`src/rtl/toggle_monitor_pkg.sv`:
```
// Shared types and widths for the toggle_monitor receive-side checker.
package toggle_monitor_pkg;

  typedef enum logic [1:0] {
    IDLE  = 2'd0,
    FIRST = 2'd1,
    TRACK = 2'd2,
    LOCK  = 2'd3
  } state_t;

  localparam int unsigned ERR_CNT_W    = 16;
  localparam int unsigned TOGGLE_CNT_W = 32;

  function automatic logic [ERR_CNT_W-1:0] sat_inc(input logic [ERR_CNT_W-1:0] v);
    return (v == '1) ? v : v + 1'b1;
  endfunction

endpackage

```
`src/rtl/toggle_monitor_edge_sync_detect.sv`:
```
// Two-flop synchronizer for an asynchronous line plus a history flop;
// edge_o flags either polarity of change on the synchronized level.
module edge_sync_detect (
  input  logic clk_i,
  input  logic srst_i,
  input  logic sig_i,
  output logic edge_o,
  output logic level_o
);

  logic sync1, sync2, prev;

  always_ff @(posedge clk_i) begin
    if (srst_i) begin
      sync1 <= 1'b0;
      sync2 <= 1'b0;
      prev  <= 1'b0;
    end else begin
      sync1 <= sig_i;
      sync2 <= sync1;
      prev  <= sync2;
    end
  end

  assign edge_o  = sync2 ^ prev;
  assign level_o = sync2;

endmodule

```
`src/rtl/toggle_monitor.sv`:
```
// Receive-side checker for the LED blinker: counts edges on an async line,
// measures edge spacing against 2**CNT_WIDTH +/- TOL and reports lock/error.
module toggle_monitor
  import toggle_monitor_pkg::*;
#(
  parameter int unsigned CNT_WIDTH  = 16,
  parameter int unsigned TOL        = 2,
  parameter int unsigned LOCK_COUNT = 4,
  parameter int unsigned PER_WIDTH  = 32
) (
  input  logic                    clk_i,
  input  logic                    srst_i,
  input  logic                    en_i,
  input  logic                    clr_i,
  input  logic                    sig_i,
  output logic [TOGGLE_CNT_W-1:0] toggle_cnt_o,
  output logic [PER_WIDTH-1:0]    last_period_o,
  output logic                    period_vld_o,
  output logic                    locked_o,
  output logic                    err_o,
  output logic [ERR_CNT_W-1:0]    err_cnt_o
);

  localparam int unsigned EXP  = 1 << CNT_WIDTH;
  localparam int unsigned GR_W = $clog2(LOCK_COUNT + 1);
  localparam logic [PER_WIDTH-1:0] PER_HI  = PER_WIDTH'(EXP + TOL);
  localparam logic [PER_WIDTH-1:0] PER_LO  = PER_WIDTH'(EXP - TOL);
  localparam logic [GR_W-1:0]      GR_LOCK = GR_W'(LOCK_COUNT);

  state_t               state_q;
  logic [PER_WIDTH-1:0] per_cnt_q;
  logic [GR_W-1:0]      good_run_q;
  logic [GR_W-1:0]      gr_inc;
  logic                 edge_s, level_unused;
  logic                 running, check, in_tol, timeout, err_evt;

  edge_sync_detect u_sync (
    .clk_i   (clk_i),
    .srst_i  (srst_i),
    .sig_i   (sig_i),
    .edge_o  (edge_s),
    .level_o (level_unused)
  );

  // per_cnt == 0 outside IDLE means a timeout discarded the reference edge,
  // so the next edge only re-arms the measurement.
  assign running = en_i && (state_q != IDLE);
  assign check   = running && edge_s && (per_cnt_q != '0);
  assign in_tol  = (per_cnt_q >= PER_LO) && (per_cnt_q <= PER_HI);
  assign timeout = running && !edge_s && (per_cnt_q == PER_HI);
  assign err_evt = (check && !in_tol) || timeout;
  assign gr_inc  = good_run_q + GR_W'(1);

  always_ff @(posedge clk_i) begin
    if (srst_i) begin
      state_q       <= IDLE;
      per_cnt_q     <= '0;
      good_run_q    <= '0;
      toggle_cnt_o  <= '0;
      last_period_o <= '0;
      period_vld_o  <= 1'b0;
      locked_o      <= 1'b0;
      err_o         <= 1'b0;
      err_cnt_o     <= '0;
    end else begin
      period_vld_o <= check;
      if (check) last_period_o <= per_cnt_q;

      if (clr_i)                toggle_cnt_o <= '0;
      else if (en_i && edge_s)  toggle_cnt_o <= toggle_cnt_o + 1'b1;

      if (err_evt) begin
        err_o     <= 1'b1;
        err_cnt_o <= clr_i ? ERR_CNT_W'(1) : sat_inc(err_cnt_o);
      end else if (clr_i) begin
        err_o     <= 1'b0;
        err_cnt_o <= '0;
      end

      // An edge landing on the timeout threshold is handled before the timeout.
      if (!en_i) begin
        state_q    <= IDLE;
        per_cnt_q  <= '0;
        good_run_q <= '0;
        locked_o   <= 1'b0;
      end else if (edge_s) begin
        per_cnt_q <= PER_WIDTH'(1);
        if (!check) begin
          state_q    <= FIRST;
          good_run_q <= '0;
          locked_o   <= 1'b0;
        end else if (!in_tol) begin
          state_q    <= TRACK;
          good_run_q <= '0;
          locked_o   <= 1'b0;
        end else if ((state_q == LOCK) || (gr_inc == GR_LOCK)) begin
          state_q    <= LOCK;
          good_run_q <= GR_LOCK;
          locked_o   <= 1'b1;
        end else begin
          state_q    <= TRACK;
          good_run_q <= gr_inc;
          locked_o   <= 1'b0;
        end
      end else if (timeout) begin
        state_q    <= FIRST;
        per_cnt_q  <= '0;
        good_run_q <= '0;
        locked_o   <= 1'b0;
      end else if (running && (per_cnt_q != '0)) begin
        per_cnt_q <= per_cnt_q + 1'b1;
      end
    end
  end

endmodule
```
`config.mk`:
```
export PLATFORM = asap7
export DESIGN_NAME = toggle_monitor
export DESIGN_NICKNAME = d
export VERILOG_FILES = /design/src/rtl/toggle_monitor_pkg.sv /design/src/rtl/toggle_monitor_edge_sync_detect.sv /design/src/rtl/toggle_monitor.sv
export SDC_FILE = /design/constraint.sdc
export NUM_CORES = 1
export LEC_CHECK = 0
export ABC_CLOCK_PERIOD_IN_PS = 292
export BUFFER_PORTS_ARGS = -buffer_cell BUFx2_ASAP7_75t_R
export CAP_MARGIN = 15
export CORE_MARGIN = 1
export CORE_UTILIZATION = 52
export CORNER = BC
export CTS_CLUSTER_SIZE = 12
export DETAILED_ROUTE_END_ITERATION = 7
export PLACE_DENSITY = 0.85
export REMOVE_ABC_BUFFERS = 1
export SLEW_MARGIN = 10
export SYNTH_ARGS = -nofsm -noshare
export SYNTH_HDL_FRONTEND = slang
export SYNTH_SLANG_ARGS = --single-unit
```
`constraint.sdc`:
```
# times in ps, capacitances in fF
create_clock -name clk_i -period 292 [get_ports clk_i]
set_input_delay 14.6 -clock clk_i [delete_from_list [all_inputs] [get_ports clk_i]]
set_output_delay 14.6 -clock clk_i [all_outputs]
set_load 1 [all_outputs]
```
=== Word-level counts from Yosys, hierarchy flattened ===
Cells that the tools add are included.

* Register bits: 123
* Bits in latches: 0
* Bits in writable memories: 0
* ROM bits: 0
* Input bits: 5
* Output and inout bits: 83
* Logic and storage cells: 72
* Memories kept: 0

* Add/sub/neg operators: 4
* $mul: 0
* Divide/modulo/power cells: 0
* Magnitude comparators: 2
* Equal/unequal tests: 5
* Shift operators: 0
* Multiplexer cells: 24
* Bitwise operators: 2
* Reduce and logical (&&, ||, !) cells: 22

{| class="wikitable"
|+ Operators by type and width
! operator !! count
|-
| $add 32x1->32 const B || 2
|-
| $mux 16 || 4
|-
| $eq 32x17->1 const B || 1
|-
| $ge 32x16->1 const B || 1
|-
| $le 32x17->1 const B || 1
|-
| $reduce_bool 32->1 || 1
|-
| $add 16x1->16 const B || 1
|-
| $eq 16x16->1 const B || 1
|-
| $mux 3 || 5
|-
| $mux 1 || 12
|-
| $logic_and 1x1->1 || 9
|-
| $mux 2 || 3
|-
| $reduce_bool 2->1 || 3
|-
| $reduce_or 2->1 || 2
|-
| $reduce_or 4->1 || 1
|-
| $add 3x1->3 const B || 1
|-
| $eq 3x3->1 const B || 1
|-
| $reduce_bool 3->1 || 1
|-
| $eq 2x2->1 const B || 1
|-
| $logic_not 1->1 || 2
|-
| $logic_or 1x1->1 || 2
|-
| $ne 2x2->1 const B || 1
|-
| $reduce_and 2->1 || 1
|-
| $not 1->1 || 1
|-
| $xor 1x1->1 || 1
|}

=== Longest topological paths before layout ===
Gate-level depths: netlist (run 1).

* Word-level depth: 8
* Depth in mapped cells: 10
* Mapped depth without buffers: 7

=== Hierarchy ===
From an unflattened synthesis (run 1), not the netlist that was laid out.

* Cell total of the unflattened synthesis: 678
* Area total of the unflattened synthesis: 85.555 um2

{| class="wikitable"
|+ Modules (own cells, without submodules)
! module !! instances !! cells an instance !! area an instance (um2) !! seq. area each (um2)
|-
| toggle_monitor || 1 || 669 || 84.097 || 34.992
|-
| edge_sync_detect || 1 || 9 || 1.458 || 0.875
|}

=== Worst setup path before layout (run 1) ===
No wires, ideal clock.

* Kind: flip-flop to flip-flop
* Start point: register state_q[1]
* End point: register per_cnt_q[31]
* Library setup time: 15.0 ps
* Arrival: 269.5 ps
* Required time: 277.0 ps
* Setup slack: 7.4 ps
* Cell stages (with the launch flop): 10
* Buffers on the path: 2
* Period minus slack after synthesis: 284.6 ps
* Cell sequence: DFFHQNx1 AND2x2 OR4x1 BUFx3 OR5x1 BUFx3 OR3x1 OR5x1 XOR2x2 AND2x2

* Word-level cells in the longest chain between the ends: 5
* Elaborated cells on any way between the ends: 6
* Those cells by class: reduce/logical (6)

{| class="wikitable"
|+ Ends and longest elaborated chain
! item !! RTL line !! text
|-
| start: declaration || toggle_monitor.sv:30 || <nowiki>state_t state_q;</nowiki>
|-
| start signal: assignment || toggle_monitor.sv:56 || <nowiki>state_q <= IDLE;</nowiki>
|-
| start signal: assignment || toggle_monitor.sv:82 || <nowiki>state_q <= IDLE;</nowiki>
|-
| start signal: assignment || toggle_monitor.sv:89 || <nowiki>state_q <= FIRST;</nowiki>
|-
| $reduce_bool 2->1 (*) || toggle_monitor.sv:47 || <nowiki>assign running = en_i && (state_q != IDLE);</nowiki>
|-
| $logic_and 1x1->1 (*) || toggle_monitor.sv:47 ||
|-
| $logic_and 1x1->1 (2 in a row) || toggle_monitor.sv:50 || <nowiki>assign timeout = running && !edge_s && (per_cnt_q == PER_HI);</nowiki>
|-
| $reduce_or 4->1 (no source line) || - ||
|-
| end signal: assignment || toggle_monitor.sv:111 || <nowiki>per_cnt_q <= per_cnt_q + 1'b1;</nowiki>
|-
| end: declaration || toggle_monitor.sv:31 || <nowiki>logic [PER_WIDTH-1:0] per_cnt_q;</nowiki>
|}

Mark *: on every way between the ends. The rest lies on a longest branch, timed or not.
A chain may end at the register's enable or synchronous reset.

=== Worst setup path in the final report (run 1) ===
* Start point: register per_cnt_q[9]
* End point: register err_cnt_o[5]

* Word-level cells in the longest chain between the ends: 7
* Elaborated cells on any way between the ends: 13
* Those cells by class: order compare (2); eq/ne (1); mux (1); reduce/logical (9)

{| class="wikitable"
|+ Ends and longest elaborated chain
! item !! RTL line !! text
|-
| $ge 32x16->1 / $le 32x17->1 (equally long branches) || toggle_monitor.sv:49 || <nowiki>assign in_tol = (per_cnt_q >= PER_LO) && (per_cnt_q <= PER_HI);</nowiki>
|-
| $logic_and 1x1->1 || toggle_monitor.sv:49 ||
|-
| $logic_not 1->1 || - ||
|-
| $logic_and 1x1->1 || toggle_monitor.sv:51 || <nowiki>assign err_evt = (check && !in_tol) || timeout;</nowiki>
|-
| $logic_or 1x1->1 (*) || toggle_monitor.sv:51 ||
|-
| $reduce_bool 2->1 (no source line) || - ||
|-
| $reduce_and 2->1 (no source line) || - ||
|-
| end signal: assignment || toggle_monitor.sv:74 || <nowiki>err_cnt_o <= clr_i ? ERR_CNT_W'(1) : sat_inc(err_cnt_o);</nowiki>
|-
| end: declaration || toggle_monitor.sv:21 || <nowiki>output logic [ERR_CNT_W-1:0] err_cnt_o</nowiki>
|}

Marked as above.

==> impl_metrics.tcl, run 1 <==
set metrics [dict create \
    slew_violations 0 \
    power_density_mw_per_mm2 15200 \
    dp_cells 826 \
    dr.first_iter.drc_count 196 \
    post-route-min-period_ps 275 \
    timing.final.crit_share_pct 94.1 \
    routed_wl_um 1620 \
    core-area_um2 157 \
    dr_wl_m3_um 818 \
    setup_viol 0 \
    skew_ps 4.21 \
    hold_depth 5 \
    grtUsageTotal_pct 9.42 \
    endpoint_kind "register" \
    boundaryPins 88 \
    grt-ovfl-total 0 \
    first_global_vias 5870 \
    synthFlopType "DFFHQNx1" \
    worstMarginPinSlew_ps 82.9 \
    layout_common_cells "DFFHQNx1 (123), INVx1 (100), BUFx2 (98)" \
    holdWs_ps 2.56 \
    synth_fa_ha_area_share_pct 0 \
    path_clk_slew_ps 11 \
    drt-vias-per-instance 7.14 \
    path_cells "AND4x1 > AND5x1 > AND4x1 > OR3x1 > OAI21x1 > OA211x2 > OA22x2" \
    drive_gt1_share_pct 36.0 \
    total_power_mw 1.51 \
    utilization_pct 63.2 \
    crit_top_cell "AND4x1" \
    drt-m2-wl_um 598 \
    initial_core_util_pct 53.3 \
    clk_latency_ps 62 \
    synth_area_um2 83.6 \
    final_net_count 769 \
    setup.worst_path.start_class "register" \
    synth_comb_area_leader "simple AND/OR/NAND/NOR gates" \
    dpl.hpwl_um 1170 \
    critPathArrivalTime_ps 331 \
    max-slew-margin-rel_pct 74.1 \
    cts_buffers 17 \
    max_stage_delay_ps 55 \
    crit_fanout 11 \
    portBuffers 87 \
    area_growth_pct 18.6 \
    synth-seq-area-share_pct 42.9 \
    synth_cells 658 \
    hold_viol_final 0 \
    detail_route.wl_per_cell_um 1.87 \
    p_leak_nw 68.8 \
    globalplace.congestion 0.578 \
    grt_max_degree 41 \
    die_h_um 14.7 \
    antenna-diode-count 0 \
    async_reset_ff_share_pct 0 \
    final_common_cell "DFFHQNx1" \
    grt_first_pass_wirelength_um 2660 \
    hp-class "input pin to register" \
    ys_warn_count 1 \
    htreeDepth 4 \
    worstSetupPathType "register to register" \
    stdcell_count 869 \
    required_ps 348 \
    synth_compound_area_share_pct 13.3 \
    wl_m4_um 155 \
    maxCapViolCount 0 \
    num_rows 46 \
    synth_xor_area_share_pct 4.66 \
    status "finished, final reports clean" \
    reg2reg_depth 7 \
    cts_tree "done" \
    die_x_um 14.7 \
    clkSinkCount 123 \
    via_count 6204 \
    ir_drop_v 0.00571 \
    drt_first_pass_iters 4 \
    rsz0062_at_grt "no" \
    die_area_um2 215 \
    antenna_left 0 \
    fmax_mhz 3640 \
    slowest_stage "DFFHQNx1" \
    syn-mean-instance-area_um2 0.127 \
    cts-root-buf "BUFx4" \
    ys_ff_latch 123 \
    route.detailed.drc 0 \
    clk_path_buf_depth 2 \
    synth-simple-area-share_pct 31.0 \
    ys_types 28 \
]
-- worst max-delay path, delay by kind of cell (launching register included) --
kind | cells | cell delay, ps
and+or+nand+nor | 4 | 124
AOI/OAI and AO/OA | 3 | 87
DFF | 1 | 55
-- cells in the mapped netlist, drive strengths merged (13+ instances only) --
| cell | count | area [um2] |
|---|---|---|
| AND3 | 57 | 4.99 |
| NAND2 | 63 | 5.51 |
| OR4 | 30 | 3.06 |
| OA211 | 38 | 4.43 |
| AND2 | 31 | 2.77 |
| OR2 | 19 | 1.66 |
| DFFHQN | 123 | 35.9 |
| INV | 100 | 4.37 |
| OR3 | 32 | 2.80 |
| OA21 | 15 | 1.53 |
| AND4 | 19 | 1.94 |
| BUF | 32 | 2.41 |
| AO21 | 13 | 1.14 |
| OAI21 | 17 | 1.98 |
| XNOR2 | 13 | 2.13 |
-- per-stage QoR --
stage | area, um2 | setup WS [ps] | TNS, ps
6_report | 99.1 | 17.1 | 0
5_1_grt | 99.1 | 9.40 | 0
4_1_cts | 99.1 | 19.2 | 0
3_5_place_dp | 92.2 | 18.7 | 0
3_3_place_gp | 92.2 | 22.0 | 0
2_1_floorplan | 81.2 | -97.9 | -1744
-- per-layer routing --
metal	track usage, %	part of all wire (%)
M7	0	0
M6	0	0
M5	2.87	3.1
M4	3.28	9.6
M3	19.3	50
M2	20.3	37
-- where the power goes --
part | switching (mW) | internal (mW) | total (mW)
clock | 0.275 | 0.555 | 0.830
sequential | 0.00160 | 0.639 | 0.640
combinational | 0.0230 | 0.0143 | 0.0373
total | 0.300 | 1.21 | 1.51
-- state kept, by name, indices dropped and copies added (netlist names) --
name            count
err_cnt_o          16
u_sync.prev         1
state_q             2
err_o               1
period_vld_o        1
u_sync.sync1        1
good_run_q          3
last_period_o      32
per_cnt_q          32
toggle_cnt_o       32
locked_o            1
u_sync.level_o      1
-- layout make-up --
type | count | area, um2
fillers | 788 | 57.8
multi-input cells | 403 | 41.1
flip-flops and latches | 123 | 35.9
repair buffers | 119 | 9.04
clock buffers | 27 | 5.73
inverters | 100 | 4.37
well taps | 92 | 2.68
clock inverters | 5 | 0.394
-- timing repair --
item	4_1_cts	5_1_grt
setup buffers	0	0
setup endpoints to repair	0	0
hold buffers	10	1
resized for setup	0	0
endpoints found under the hold margin	13	1
-- path summary, 6_finish.rpt --
path,startpoint,end,slack (ps)
worst max register to register,per_cnt_q[9],err_cnt_o[5],17
worst min register to register,u_sync.sync1,u_sync.level_o,33
worst min-delay path,en_i,per_cnt_q[0],3
worst max-delay path,per_cnt_q[9],err_cnt_o[5],17
-- logic make-up (layout without fill, tap and decap cells) --
logic type             Yosys count  after routing
AO/OA/AOI/OAI                   99             99
XOR/XNOR                        24             24
buffers and inverters          132            251
flip-flops                     123            123
AND/OR/NAND/NOR                280            280
Power figures use the tool's default switching activity.
==> run 2, diff against run 1 <==
- GPL_TIMING_DRIVEN: default -> 0
==> run 2 against run 1 <==
Net effect:
- die area stayed put
- cell count shrank 1.6%
- clock power grew 3.3%
- setup slack lost 10 ps
- via count is 0.37% higher
- register-to-register slack lost 10 ps
- worst hold slack got worse by 0.23 ps
- flip-flop and latch count stayed put
- utilization down 0.46 points
- critical endpoint is now toggle_cnt_o[31]
- largest cell class unchanged
- wire length decreased by 0.74%
- combinational power down 2%
- design area fell by 0.72%
==> impl_metrics.tcl, run 2 (synthesis results as in run 1) <==
set metrics [dict create \
    utilization_pct 62.7 \
    setup.worst_path.start_class "register" \
    setup_viol 0 \
    crit_fanout 9 \
    die_area_um2 215 \
    hold_viol_final 0 \
    skew_ps 4.31 \
    path_clk_slew_ps 11 \
    die_h_um 14.7 \
    fmax_mhz 3510 \
    drive_gt1_share_pct 35.8 \
    initial_core_util_pct 53.3 \
    total_power_mw 1.53 \
    grt_max_degree 44 \
    area_growth_pct 17.8 \
    core-area_um2 157 \
    worstSetupPathType "register to register" \
    clkSinkCount 123 \
    hp-class "input pin to register" \
    max-slew-margin-rel_pct 33.9 \
    grt-ovfl-total 0 \
    required_ps 345 \
    detail_route.wl_per_cell_um 1.88 \
    htreeDepth 4 \
    globalplace.congestion 0.562 \
    antenna_left 0 \
    layout_common_cells "DFFHQNx1 (121), INVx1 (100), BUFx2 (100)" \
    regArea_um2 35.9 \
    clk_path_buf_depth 2 \
    drt_first_pass_iters 4 \
    fillCellCount 781 \
    first_global_vias 5855 \
    dr.first_iter.drc_count 151 \
    drt-vias-per-instance 7.28 \
    p_leak_nw 67.6 \
    final_net_count 755 \
    multi_input_comb_area_um2 41.3 \
    antenna-diode-count 0 \
    cts-root-buf "BUFx4" \
    timing.final.crit_share_pct 97.7 \
    worstMarginPinSlew_ps 212 \
    cts_tree "done" \
    die_x_um 14.7 \
    dpl.hpwl_um 1130 \
    largestRegisters "last_period_o: 32 flops, per_cnt_q: 32 flops, toggle_cnt_o: 32 flops" \
    clk_latency_ps 63 \
    rsz0062_at_grt "no" \
    via_count 6227 \
    route.detailed.drc 0 \
    num_rows 46 \
    power_density_mw_per_mm2 15600 \
    cts_buffers 17 \
    routed_wl_um 1610 \
    grt_first_pass_wirelength_um 2610 \
    final_common_cell "DFFHQNx1" \
    post-route-min-period_ps 285 \
    status "finished, final reports clean" \
    finalSetupTns_ps 0 \
    grtUsageTotal_pct 9.24 \
    portBuffers 87 \
    maxCapViolCount 0 \
    boundaryPins 88 \
    slew_violations 0 \
    endpoint_kind "register" \
    ir_drop_v 0.00446 \
    critPathArrivalTime_ps 339 \
]
run 2: cell types whose count changed in the layout (fill, tap and decap cells not counted), sizes merged:
| cell | change |
|---|---|
| BUF | -15 |
| NOR3 | +1 |
run 2: final cells by class:
cell class	count	share of cell area [%]
inverter	100	4.44
sequential	123	36.5
multi-input combinational	404	42.0
timing repair buffer	104	8.03
tap	92	2.73
clock buffer	27	5.97
clock inverter	5	0.400
run 2: metrics by stage:
stage	hold slack [ps]	cell area, um2	std cells	worst slack, ps
2_1_floorplan	9.33	81.2	626	-97.9
6_report	2.34	98.4	855	6.76
4_1_cts	0.187	97.9	849	0.939
3_3_place_gp	28.8	90.2	805	-131
3_5_place_dp	28.8	90.6	806	-17.6
5_1_grt	0.729	98.4	855	0.712
run 2: power breakdown:
group          leakage, nW  internal (mW)  switching (mW)
Clock                 5.94          0.578           0.279
Combinational         41.3         0.0133          0.0231
Sequential            20.4          0.638         0.00147
run 2: worst max-delay path, cell delays in order, from the launching register on:
cell,delay (ps)
DFFHQNx1,45
XNOR2x2,40
OR5x2,50
OR4x1,36
OR4x1,40
OR4x1,35
XNOR2x1,12
AND2x4,15
run 2: path summary, 6_finish.rpt:
check | from | endpoint | slack [ps] | depth (start not counted)
setup reg to reg | u_sync.level_o | toggle_cnt_o[31] | 7 | 7
hold / removal | en_i | per_cnt_q[2] | 2 | 4
setup / recovery | u_sync.level_o | toggle_cnt_o[31] | 7 | 7
hold reg to reg | u_sync.sync1 | u_sync.level_o | 31 | 1
run 2: repair_timing:
item | CTS | global route
pin swaps | 1 | 3
hold endpoints to repair | 13 | 1
setup buffers | 0 | 5
gates resized for setup | 5 | 3
endpoints found under the setup margin | 20 | 20
hold buffers | 10 | 1
gates cloned | 1 | 0
run 2: per-layer routing:
layer	wire, um	global-route usage (%)	part of all wire, %	vias up
M7	0	0	0	-
M6	0	0	0	0
M5	49	3.01	3.0	0
M4	161	3.44	10	71
M3	822	19.4	51	386
M2	577	19.0	36	3346
M1	-	-	-	2424
